$ cat config.mk
export PLATFORM = asap7
export DESIGN_NAME = mem_access_unit
export DESIGN_NICKNAME = d
export VERILOG_FILES = /design/src/rtl/riscv_pkg.sv /design/src/rtl/lane_align.sv /design/src/rtl/mem_access_unit.sv
export SDC_FILE = /design/constraint.sdc
export NUM_CORES = 1
export LEC_CHECK = 0
export BUFFER_PORTS_ARGS = -buffer_cell BUFx2_ASAP7_75t_R
export CORE_MARGIN = 1.5
export CORE_UTILIZATION = 40
export CORNER = BC
export CTS_CLUSTER_DIAMETER = 40
export DETAILED_ROUTE_END_ITERATION = 16
export PLACE_DENSITY_LB_ADDON = 0.12
export SLEW_MARGIN = 0
export SYNTH_ARGS = -nofsm -noshare
export SYNTH_HDL_FRONTEND = slang
export SYNTH_HIERARCHICAL = 1
export SYNTH_MINIMUM_KEEP_SIZE = 0
export SYNTH_SLANG_ARGS = --single-unit
export TNS_END_PERCENT = 100
$ cat constraint.sdc
# times in ps, capacitances in fF
create_clock -name clk -period 240 [get_ports clk]
set_clock_uncertainty 15 [all_clocks]
set_input_delay 36 -clock clk [delete_from_list [all_inputs] [get_ports clk]]
set_output_delay 36 -clock clk [all_outputs]
set_load 3 [all_outputs]
$ cat src/rtl/riscv_pkg.sv
// Shared RV32I load/store width codes and memory access FSM states.
// Imported by the memory access unit and its lane aligner.
package riscv_pkg;

  localparam logic [2:0] F3_LB  = 3'b000;
  localparam logic [2:0] F3_LH  = 3'b001;
  localparam logic [2:0] F3_LW  = 3'b010;
  localparam logic [2:0] F3_LBU = 3'b100;
  localparam logic [2:0] F3_LHU = 3'b101;
  localparam logic [2:0] F3_SB  = 3'b000;
  localparam logic [2:0] F3_SH  = 3'b001;
  localparam logic [2:0] F3_SW  = 3'b010;

  typedef enum logic [1:0] {
    S_IDLE,
    S_READ,
    S_WRITE,
    S_DONE
  } mau_state_e;

  // Reserved width codes are reported as misaligned.
  function automatic logic f3_misaligned(
    input logic [2:0] f3,
    input logic [1:0] off
  );
    logic m;
    unique case (f3)
      F3_LB, F3_LBU: m = 1'b0;
      F3_LH, F3_LHU: m = off[0];
      F3_LW:         m = |off;
      default:       m = 1'b1;
    endcase
    return m;
  endfunction

endpackage

$ cat src/rtl/lane_align.sv
// Load byte/halfword extract and extend, store byte/halfword merge.
// Purely combinational; lane chosen by the low address bits.
module lane_align
  import riscv_pkg::*;
(
  input  logic [2:0]  f3,
  input  logic [1:0]  off,
  input  logic [31:0] rd_word,
  input  logic [31:0] st_word,
  input  logic [31:0] wdata,
  output logic [31:0] ld,
  output logic [31:0] sd
);

  logic [7:0]  b;
  logic [15:0] h;

  always_comb begin
    b = rd_word[8*off +: 8];
    h = off[1] ? rd_word[31:16] : rd_word[15:0];
    unique case (f3)
      F3_LB:   ld = {{24{b[7]}}, b};
      F3_LH:   ld = {{16{h[15]}}, h};
      F3_LBU:  ld = {24'd0, b};
      F3_LHU:  ld = {16'd0, h};
      default: ld = rd_word;
    endcase
  end

  always_comb begin
    sd = st_word;
    unique case (f3[1:0])
      2'b00:   sd[8*off +: 8] = wdata[7:0];
      2'b01:   sd[16*off[1] +: 16] = wdata[15:0];
      default: sd = wdata;
    endcase
  end

endmodule

$ cat src/rtl/mem_access_unit.sv
// RV32I load/store unit on a single-port word memory.
// Sub-word stores use read-modify-write.
module mem_access_unit
  import riscv_pkg::*;
#(
  parameter int XLEN = 32
) (
  input  logic            clk,
  input  logic            rst_n,
  input  logic            req,
  input  logic            is_store,
  input  logic [2:0]      funct3,
  input  logic [XLEN-1:0] addr,
  input  logic [XLEN-1:0] wdata,
  output logic            busy,
  output logic            done,
  output logic [XLEN-1:0] rdata,
  output logic            misaligned,
  output logic [XLEN-1:0] mem_a,
  output logic            mem_we,
  output logic [XLEN-1:0] mem_wd,
  input  logic [XLEN-1:0] mem_rd
);

  mau_state_e st_q, st_d;
  logic        st_is_q;
  logic [2:0]  f3_q;
  logic [31:0] addr_q;
  logic [31:0] wdata_q;
  logic [31:0] word_q;
  logic [31:0] rdata_q;
  logic        mis_q;
  logic        mis_now;
  logic [31:0] ld;
  logic [31:0] sd;

  assign mis_now = f3_misaligned(funct3, addr[1:0]);

  lane_align u_lane (
    .f3      (f3_q),
    .off     (addr_q[1:0]),
    .rd_word (mem_rd),
    .st_word (word_q),
    .wdata   (wdata_q),
    .ld      (ld),
    .sd      (sd)
  );

  always_ff @(posedge clk or negedge rst_n) begin
    if (!rst_n) begin
      st_q    <= S_IDLE;
      st_is_q <= 1'b0;
      f3_q    <= 3'd0;
      addr_q  <= 32'd0;
      wdata_q <= 32'd0;
      word_q  <= 32'd0;
      rdata_q <= 32'd0;
      mis_q   <= 1'b0;
    end else begin
      st_q <= st_d;
      unique case (st_q)
        S_IDLE: if (req) begin
          st_is_q <= is_store;
          f3_q    <= funct3;
          addr_q  <= addr;
          wdata_q <= wdata;
          mis_q   <= mis_now;
        end
        S_READ: begin
          if (st_is_q) word_q  <= mem_rd;
          else         rdata_q <= ld;
        end
        default: ;
      endcase
    end
  end

  always_comb begin
    st_d   = st_q;
    busy   = 1'b1;
    done   = 1'b0;
    mem_we = 1'b0;
    unique case (st_q)
      S_IDLE: begin
        busy = 1'b0;
        if (req) begin
          if (mis_now)
            st_d = S_DONE;
          else if (is_store && funct3 == F3_SW)
            st_d = S_WRITE;
          else
            st_d = S_READ;
        end
      end
      S_READ:  st_d = st_is_q ? S_WRITE : S_DONE;
      S_WRITE: begin
        mem_we = 1'b1;
        st_d   = S_DONE;
      end
      S_DONE: begin
        done = 1'b1;
        st_d = S_IDLE;
      end
    endcase
  end

  assign mem_a      = {addr_q[31:2], 2'b00};
  assign mem_wd     = sd;
  assign rdata      = rdata_q;
  assign misaligned = mis_q;

endmodule

* After elaboration in Yosys (flattened, before gate mapping)
Index checks and enable logic that the tools add are counted.
Word-level totals: flip-flop bits (word level) 135, input port bits 103, output and inout bits 100, logic and storage cells 53
Cells by class: $add $sub $neg 2, eq/ne operators 12, shift operators 5, multiplexer cells 14, bitwise gates (word level) 1, reductions and logical operators 11
Operators by type and width (count):
- $pmux 32 s4 | 1
- $neg 5->34 | 2
- $bwmux 32 | 2
- $pmux 32 s2 | 1
- $shift 16x34->32 const A | 1
- $shift 8x34->32 const A | 1
- $shiftx 16x34->32 | 1
- $shiftx 8x34->32 | 1
- $shiftx 32x6->8 | 1
- $mux 16 | 1
- $eq 3x3->1 const B | 4
- $pmux 2 s4 | 1
- $eq 3x1->1 const B | 2
- $logic_not 3->1 | 2
- $mux 2 | 3
- $reduce_and 2->1 | 3
- $reduce_or 2->1 | 3
- $eq 2x1->1 const B | 2
- $eq 2x2->1 const B | 2
- $logic_not 2->1 | 2
- $mux 1 | 4
- $eq 3x2->1 const B | 1
- $pmux 1 s3 | 1
- $ne 2x2->1 const B | 1
- 2 further kinds | 2

* Longest topological paths before layout
Gate-level depths: netlist of the first run.
depth in word-level cells 6, depth in mapped cells 9

* Hierarchy
Netlist of the first run, hierarchy kept.
Modules (own cells, without submodules):
- mem_access_unit | times used 1, cells each 630, area an instance 90.323 µm², sequential area each 51.176 µm²
- lane_align | times used 1, cells each 201, area an instance 20.689 µm², sequential area each 0.000 µm²

* Worst setup path before layout of the first run
No wires, ideal clock.
path kind reg2reg, from register f3_q[0], to register rdata_q[5], in the netlist rdata[5], library setup time 14.7 ps, data arrival time 204.4 ps, data required time 210.3 ps, setup slack 5.9 ps, cell stages (with the launch flop) 10, path buffers 2, clock period less this slack 234.1 ps, path through DFFASRHQNx1 INVx1 INVx1 AO21x1 BUFx2 NAND2x1 BUFx3 AO222x2 AND4x1 AO21x2
On the way: word-level cells in the longest chain between the ends 2, elaborated cells between the ends (all ways) 5, classes of those cells eq/ne (3); mux (1); reduce/logical (1)
RTL lines:
- from (decl) | RTL line mem_access_unit.sv:27 | logic [2:0] f3_q;
- from (signal assigned) | RTL line mem_access_unit.sv:64 | f3_q <= funct3;
- $eq 3x3->1 (tied with other cells) | RTL line lane_align.sv:21 | unique case (f3)
- $pmux 32 s4 (*) | RTL line lane_align.sv:21
- net ld[5] | RTL line mem_access_unit.sv:34 | logic [31:0] ld;
- to (signal assigned) | RTL line mem_access_unit.sv:71 | else rdata_q <= ld;
- to (decl) | RTL line mem_access_unit.sv:31 | logic [31:0] rdata_q;
The timed path passes the listed nets; every way through them passes the cells marked *. A chain may end at the register's enable or synchronous reset.

* Worst setup path after layout of the first run
from register addr_q[1], to output mem_wd[1]
On the way: word-level cells in the longest chain between the ends 4, elaborated cells between the ends (all ways) 9, classes of those cells add/sub (2); shift (4); mux (3)
RTL lines:
- from (decl) | RTL line mem_access_unit.sv:28 | logic [31:0] addr_q;
- from (signal assigned) | RTL line mem_access_unit.sv:65 | addr_q <= addr;
- $neg 5->34 (on tied branches) | RTL line lane_align.sv:34, lane_align.sv:33
- $shiftx 16x34->32 (tied with other cells) | RTL line lane_align.sv:34 | 2'b01: sd[16*off[1] +: 16] = wdata[15:0];
- $bwmux 32 (on tied branches) | RTL line lane_align.sv:34, lane_align.sv:33
- $pmux 32 s2 (*) | RTL line lane_align.sv:32 | unique case (f3[1:0])
- to (decl) | RTL line mem_access_unit.sv:21 | output logic [XLEN-1:0] mem_wd,
Mark *: on every way between the ends. The rest lies on a longest branch, timed or not.

==> results.md, run 1 <==
- Status: complete, but fails checks
- Failing checks: negative setup slack
- Slew HR: 56.54%
- Rows: 61
- Largest cells by area after synthesis: DFFASRHQNx1, AO21x1, NOR2x1
- DR pass1 iterations: 6
- Post-synth top area cell: DFFASRHQNx1
- Wirelength, routed: 3213 um
- CTS buffer count: 17
- Area share of the largest cell type after synthesis: about 46%
- Seq/Total Area, Yosys: between 40 and 50%
- Starting DRC count in detailed routing: around 320
- Routed length per instance: 2.115 um
- CTS Buffer Depth: 2
- Tcrit/Tclk final: 117.3%
- Setup crit start kind: flip-flop
- LEAKAGE: 0.07719 uW
- CTS root buffer: BUFx4
- # DRC: 0
- Total number of vias: ~10000
- Hold Path Class: in -> reg
- Synth warn: 33
- First-pass GRT wire length: between 4000 and 5000 um
- Max Cap Viol: 0
- RSZ-0062 raised after global routing: yes
- Core area: 273.9 um2
- Final setup viols: 32
- Final Cell Area: about 160 um2
- GRT Util Overall: 9.930%
- CP Class: reg -> out
- Kind of end point of the critical path: primary output
- Worst Max-Slew Pin Slew: 139.1 ps
- Final Util: 57.75%
- Clock Sinks: 135
- Area growth from synthesis to layout: 42.50%
- Starting Density: 40.53%
- CTS H-tree lvls: 4
- F_max: between 3000 and 4000 MHz
- Final Hold Viols: 0
- I/O Pins: 203
- Layout cell share with drive strength beyond 1: between 40% and 50%
- Vias per cell: 6.600
- DP Wirelength: 2260 um
- Routed Antenna Nets: 0
- #FFs+latches synth: 135
- Setup slack after layout: -41.47 ps
- Final Max Tran Viols: 0
- Worst endpoint required time: ~190 ps
- Vert. Die Dim: a little under 20 um
- TritonCTS clock tree: done
- Mapped cell area: 111.0 um2
- Crit-path max FO: 8
- Final global-route overflow total: 0
- Die X: approximately 20 um
- Vias in the first global route: 9251
- Placed instance area: 131.1 um2
- IR drop worst, VDD: about 15 mV
- Diodes inserted: 0
- Setup tns final: -1187 ps
- Nets@finish: 1487
- Netlist cell types: 29
- Synth Instances: about 830
- CTS clock-pin slew for the worst setup and hold paths: about 12 ps
- Worst endpoint data arrival time: around 230 ps
- Mean area per synthesized cell: 0.1336 um2
- Global placer's final weighted congestion: 0.5747
- Power Density: approximately 43000 mW/mm2
- Worst-skew pair later-pin latency: 62 ps
- Largest net degree at the start of global routing: 67
- Die area: 386.5 um2
- Post-route minimum period: 281.5 ps
- Count of input and output buffers: 200
## routing by layer
layer | GRT usage [%] | vias up | wire length, um
M1 | - | 3768 | -
M2 | 23.19 | 5370 | 1198
M3 | 19.71 | 739 | 1531
M4 | 2.661 | 149 | 334
M5 | 3.118 | 0 | 149
M6 | 0 | 0 | 0
M7 | 0 | - | 0
## cell usage after synthesis (all sizes together)
cell         n
AO21       168
INV        142
DFFASRHQN  135
BUF         96
NOR2        73
OA21        33
OR4         33
AND4        32
AND2        25
AND3        23
AO222       19
AO32        16
AO221        8
AO22         8
NAND2        5
OR2          4
OA211        3
AO211        2
OR3          2
AO33         1
AOI21        1
TIEHI        1
TIELO        1
## critical path, cell delays in order, from the launching register on
cell and delay, ps:
DFFASRHQNx1 48, INVx3 15, BUFx6f 19, AO21x2 22
BUFx6f 16, AND3x1 13, AO21x1 17, BUFx3 16
## state kept, by name, indices dropped and copies added (netlist names)
name,cells
addr_q,32
rdata,32
wdata_q,32
word_q,32
f3_q,3
st_q,2
misaligned,1
st_is_q,1
## metrics by stage
step	cells	hold WS [ps]	setup slack, ps	total power, uW
after floorplan	966	4.097	5.944	4587
after global placement	1231	28.10	-2.688	5266
after detailed placement	1231	27.71	-4.379	5273
after CTS	1518	0.4822	-41.94	6817
after global routing	1519	0.5180	-48.82	7079
final	1519	1.905	-41.47	6853
## cell families after synthesis
| kind of cell | Yosys count | synth area share [%] |
|---|---|---|
| compound gates | 259 | 24.44 |
| buf+inv | 238 | 12.99 |
| flops | 135 | 46.10 |
| other cells | 2 | 0.07880 |
| simple gates | 197 | 16.39 |
## power breakdown
part / switching [uW] / internal (uW)
sequential: 238 / 1450
combinational: 2050 / 2230
clock: 411 / 469
## final timing paths
kind | startpoint | endpoint | slack, ps | cells after the start
max reg2reg | addr_q[1] | rdata[21] | 0.4 | 9
max | addr_q[1] | mem_wd[1] | -41 | 7
min in group asynchronous | rst_n | rdata[19] | 7 | 5
min | mem_rd[30] | word_q[30] | 2 | 3
max in group asynchronous | rst_n | rdata[28] | 166 | 5
min reg2reg | rdata[31] | rdata[31] | 33 | 2
## layout make-up
type                       instances  area (um2)
timing repair buffer             495       39.34
tap                              122       3.558
tie                              137       5.992
clock buffer                      19       3.674
inverter                         142       6.415
sequential                       135       51.18
fill                            1575       115.7
clock inverter                    13       2.187
multi-input combinational        456       45.85
## placed cells by master, fill, tap and decap left out, types with 19 or more instances in the layout
master       count
OA21x2          33
AND3x1          20
OR4x1           33
AND4x1          32
BUFx2          407
AO21x1         125
BUFx3           53
INVx1          133
AO21x2          43
AO222x2         19
NOR2x1          73
DFFASRHQNx1    135
TIEHIx1        135
AND2x2          23
BUFx6f          31
## timing repair
| item | CTS | global route |
|---|---|---|
| cloned | 3 | 0 |
| hold buffers | 235 | 1 |
| hold endpoints to repair | 136 | 1 |
| setup endpoints to repair | 48 | 61 |
| setup buffers | 18 | 0 |
| pin swaps | 6 | 11 |
| resized for setup | 68 | 12 |
Note: power is estimated with default switching activity, not from simulation.
==> inputs of run 2 (changes only) <==
Clock period 240 ps to 285 ps, I/O delays scaled along.
==> run 2 against run 1 <==
The flow still finishes with violations (negative setup slack). First-iteration DRC count decreased by 4.0%. Global-route usage decreased by 0.21 points. Die area unchanged. Design area decreased by 4.1%. Core utilization decreased by 2.4 points.
==> results.md, run 2 (same netlist as run 1, synthesis figures left out) <==
- Status: complete, but fails checks
- Failing checks: negative setup slack
- CTS clock-pin slew for the worst setup and hold paths: roughly 12 ps
- I/O Pins: 203
- Register area: between 50 and 60 um2
- Hold Path Class: in -> reg
- Post-route minimum period: ~290 ps
- Power Density: 36340 mW/mm2
- Vias in the first global route: 8730
- Placed instance area: about 130 um2
- Routed Antenna Nets: 0
- Clock Sinks: 135
- Multi-input logic area: 45.85 um2
- Core area: 273.9 um2
- Starting Density: 40.53%
- Routed length per instance: 2.187 um
- Count of input and output buffers: 200
- Final Non-Filler Cells: 1458
- # DRC: 0
- IR drop worst, VDD: 10.76 mV
- LEAKAGE: 0.07279 uW
- Setup slack after layout: -3.701 ps
- Largest net degree at the start of global routing: 67
- Slew HR: 59.75%
- Final Max Tran Viols: 0
- M3 Wirelength: about 1500 um
- GRT Util Overall: about a tenth
- DP Wirelength: 2241 um
- Global placer's final weighted congestion: 0.5769
- M2 Wirelength: 1219 um
- Cell total after placement: 1215
- Slowest CP cell: DFFASRHQNx1
- RSZ-0062 raised after global routing: yes
- Setup tns final: -32.28 ps
- Final global-route overflow total: 0
- CTS H-tree lvls: 4
- F_max: 3464 MHz
- Area growth from synthesis to layout: 36.66%
- Rows: slightly above 60
- Final Hold Viols: 0
- First-pass GRT wire length: approximately 4800 um
- Final setup viols: 16
- Vias per cell: 6.680
- Worst Max-Slew Pin Slew: 128.8 ps
- Power, Total: 5512 uW
- Critical path cell sequence: INVx3 -> BUFx12f -> AO21x2 -> BUFx6f -> AND3x1 -> AO21x1 -> BUFx3
- TritonCTS clock tree: done
- Most common cell after layout, fill and taps aside: BUFx2
- Die X: approximately 20 um
- Critical Path Max Stage Delay: 48 ps
- Setup crit start kind: flip-flop
- Wire length on M4: 322 um
- Tcrit/Tclk final: 101.3%
- Filler Cell Count: 1583
- DR pass1 iterations: 4
- CP Class: reg -> out
- Max Cap Viol: 0
- Layout cell share with drive strength beyond 1: 45.66%
- Worst-skew pair later-pin latency: 62 ps
- Total number of vias: 9739
- Most used cells in the layout excluding fill and tap cells: BUFx2, INVx1, DFFASRHQNx1, TIEHIx1, AO21x1
- Worst endpoint data arrival time: 231 ps
- Wirelength, routed: about 3200 um
- Kind of end point of the critical path: primary output
- CTS root buffer: BUFx4
- Crit-path max FO: 8
- Nets@finish: 1426
- Final Cell Area: 151.7 um2
- Vert. Die Dim: 19.66 um
- CTS Buffer Depth: 2
- Pre-CTS WS: 28.35 ps
- Starting DRC count in detailed routing: 310
- Diodes inserted: 0
- Worst endpoint required time: 227 ps
- Die area: around 390 um2
- CTS buffer count: 17
==> run 2: cell count changes in the layout (fill, tap and decap cells not counted), moves of 3 or more <==
cell / change
AO22x1: +5
AO22x2: -5
BUFx2: -37
BUFx3: -7
BUFx6f: -16
CKINVDCx5p33: -3
INVx3: +3
INVx5: -3
==> run 2: critical path: cells and delay by family, from the launching register on <==
family,cells,cell delay (ps)
buf+inv,4,66
flops,1,48
compound gates,2,39
simple gates,1,14
==> run 2: through the flow <==
stage	hold slack (ps)	utilization, %
after detailed placement	32.92	47.24
final	2.824	55.38
after CTS	0.01749	55.01
after global placement	32.86	47.24
after floorplan	10.85	-
after global routing	0.3227	55.38
==> run 2: cell type report <==
type                    count  share of cell area (%)
well taps                 122                   2.345
flip-flops and latches    135                   33.73
inverters                 142                   4.229
clock inverters            10                  0.5574
multi-input cells         456                   30.23
repair buffers            434                   22.26
clock buffers              22                   2.701
tie cells                 137                   3.950
==> run 2: worst paths after layout <==
kind	slack, ps	to	start	cells after the start
worst max-delay path	-4	mem_wd[2]	addr_q[1]	7
worst min-delay path	3	word_q[3]	mem_rd[3]	3
worst max register to register	26	rdata[22]	addr_q[1]	8
worst min register to register	33	rdata[31]	rdata[31]	2
max in group asynchronous	206	word_q[4]	rst_n	4
min in group asynchronous	7	word_q[26]	rst_n	4
==> run 2: per-layer routing <==
layer | global-route usage [%] | part of all wire [%] | up-vias
M1 | - | - | 3646
M2 | 23.08 | 38 | 5250
M6 | 0 | 0 | 0
M4 | 2.560 | 10 | 147
M3 | 18.97 | 47 | 696
M7 | 0 | 0 | -
M5 | 3.128 | 4.8 | 0
==> run 2: power breakdown <==
| part | switching, uW | internal (uW) |
|---|---|---|
| Combinational | 1690 | 1690 |
| Clock | 306 | 415 |
| Sequential | 195 | 1220 |
| Total | 2190 | 3320 |
==> run 2: repair_timing <==
item	in CTS	in global routing
resized for setup	53	17
endpoints found under the setup margin	32	32
pin swaps	0	14
hold endpoints to repair	96	6
gates cloned	3	0
hold buffers	193	6
setup buffers	9	2
==> inputs of run 3 (changes only) <==
Settings changed: CELL_PAD_IN_SITES_DETAIL_PLACEMENT set to 1, CELL_PAD_IN_SITES_GLOBAL_PLACEMENT set to 2, CORE_UTILIZATION 40 to 35.
==> run 3 against run 2 <==
Count of clock-buffer cells in the layout shrank 1. First-iteration DRC count shrank 8.1%. Hold slack gained 0.064 ps. Sequential power is essentially flat. The run still ends with negative setup slack unresolved. Largest cell class unchanged. Sequential share of layout area shrank 0.62 points. Critical path depth shrank 1. Cell count grew 1.9%. Total power grew 3.7%. Critical path type unchanged. Fmax grew 0.75%. Worst setup slack gained 2.2 ps.
==> results.md, run 3 (same netlist as run 1, synthesis figures left out) <==
- Status: complete, but fails checks
- Failing checks: negative setup slack
- DP Wirelength: 2422 um
- Crit-path max FO: 6
- M3 Wirelength: between 1500 and 2000 um
- Multi-input logic area: 46.31 um2
- Setup slack after layout: -1.548 ps
- CP Class: reg -> out
- Final Util: 49.57%
- Register area: roughly 51 um2
- Critical path cell sequence: INVx3 -> BUFx12f -> OR2x6 -> AND2x4 -> AO222x2 -> BUFx3
- Reg2Reg Depth: 9
- Starting DRC count in detailed routing: 285
- Wirelength, routed: ~3500 um
- Wire length on M4: 294 um
- Final Max Tran Viols: 0
- CTS clock-pin slew for the worst setup and hold paths: 12 ps
- Filler Cell Count: between 2000 and 2500
- Slowest CP cell: DFFASRHQNx1
- Clock Sinks: 135
- Total number of vias: 9843
- Hold Crit Start: mem_rd[3]
- RSZ-0062 raised after global routing: yes
- Reg-to-Reg End: rdata[29]
- CTS Buffer Depth: 2
- Starting Density: 35.60%
- Worst endpoint data arrival time: 229 ps
- Rows: 65
- Hold endpoint: word_q[3]
- M2 Wirelength: 1419 um
- CTS H-tree lvls: 4
- CTS buffer count: 17
- Critical Path Max Stage Delay: 47 ps
- Worst endpoint required time: 227 ps
- Final Non-Filler Cells: 1486
- Power, Total: 5716 uW
- R2R Setup Slk: 10 ps
- Reg2reg start: addr_q[1]
- # DRC: 0
- Crit path max-delay family: buffers and inverters
- Core area: ~310 um2
- Final global-route overflow total: 0
- Nets@finish: 1447
- Diodes inserted: 0
- Power Density: 36990 mW/mm2
- DR pass1 iterations: 4
- Count of input and output buffers: 200
- Kind of end point of the critical path: primary output
- Layout cell share with drive strength beyond 1: 46.53%
- Pre-CTS WS: 17.14 ps
- Vias in the first global route: a little over 9000
- Cell total after placement: 1225
- Worst Max-Slew Pin Slew: about 140 ps
- Routed length per instance: around 2.4 um
- Global placer's final weighted congestion: 0.5517
- Tcrit/Tclk final: 100.5%
- Most used cells in the layout excluding fill and tap cells: BUFx2, DFFASRHQNx1, TIEHIx1
- Vert. Die Dim: ~21 um
- Worst hold stages: 3
- IR drop worst, VDD: 8.823 mV
- F_max: ~3500 MHz
- Final setup viols: 6
- Setup crit start kind: flip-flop
- Die X: approximately 21 um
- Max Cap Viol: 0
- Post-route minimum period: about 290 ps
- Worst-skew pair later-pin latency: 63 ps
- I/O Pins: 203
- Most common cell after layout, fill and taps aside: BUFx2
- Final Hold Viols: 0
- Largest net degree at the start of global routing: 50
- Vias per cell: 6.624
- Worst Hold Slack: 2.888 ps
- GRT Util Overall: 9.704%
- Slew HR: 55.17%
- Die area: about 430 um2
- TritonCTS clock tree: done
- LEAKAGE: 0.07521 uW
- CTS root buffer: BUFx4
- Hold Path Class: in -> reg
- Worst path bufs/invs: 3
- First-pass GRT wire length: 5260 um
- Routed Antenna Nets: 0
- Area growth from synthesis to layout: 39.22%
-- run 3: changes by cell type in the layout (fill, tap and decap cells not counted), sizes merged --
cell / before / now
AO21: 168 / 169
INV: 152 / 153
NAND2: 5 / 6
BUF: 456 / 473
-- run 3: per-stage QoR --
stage / TNS, ps / area (um2)
2_1_floorplan: 0 / 116.9
3_3_place_gp: 0 / 129.7
3_5_place_dp: 0 / 129.7
4_1_cts: -45.03 / 152.7
5_1_grt: -171.3 / 154.5
6_report: -6.306 / 154.5
-- run 3: repair_timing --
item / CTS / global route
hold buffers: 199 / 3
cloned: 6 / 2
endpoints found under the setup margin: 32 / 32
hold endpoints to repair: 104 / 3
pin swaps: 14 / 18
setup buffers: 16 / 4
gates resized for setup: 57 / 36
-- run 3: tightest hold or removal path, stage by stage --
cell	delay [ps]
BUFx2	12
OR4x1	12
OA21x2	12
-- run 3: routing by layer --
metal	up-vias	track usage [%]
M2	5485	22.39
M1	3690	-
M6	0	0
M5	2	2.600
M4	124	2.807
M7	-	0
M3	542	19.50
-- run 3: worst max-delay path by stage --
| stage | slack, ps | cells after the start | end | startpoint |
|---|---|---|---|---|
| floorplan | 51 | 9 | rdata[5] | f3_q[0] |
| global placement | 20 | 6 | mem_wd[4] | f3_q[0] |
| detailed placement | 17 | 6 | mem_wd[2] | f3_q[0] |
| CTS | -4 | 6 | mem_wd[23] | addr_q[0] |
| global route | -9 | 6 | mem_wd[23] | addr_q[0] |
| finish | -2 | 6 | mem_wd[8] | addr_q[1] |
-- run 3: cell type report --
| type | count | share of cell area, % |
|---|---|---|
| clock buffer | 21 | 2.642 |
| clock inverter | 10 | 0.5472 |
| inverter | 142 | 4.179 |
| multi-input combinational | 458 | 29.96 |
| sequential | 135 | 33.11 |
| tap | 130 | 2.453 |
| tie | 137 | 3.877 |
| timing repair buffer | 452 | 23.20 |
| timing repair inverter | 1 | 0.02830 |
-- run 3: power by group --
group | switching (uW) | internal [uW] | total, uW
combinational | 1760 | 1810 | 3570
sequential | 197 | 1220 | 1420
clock | 311 | 418 | 729
total | 2260 | 3450 | 5720
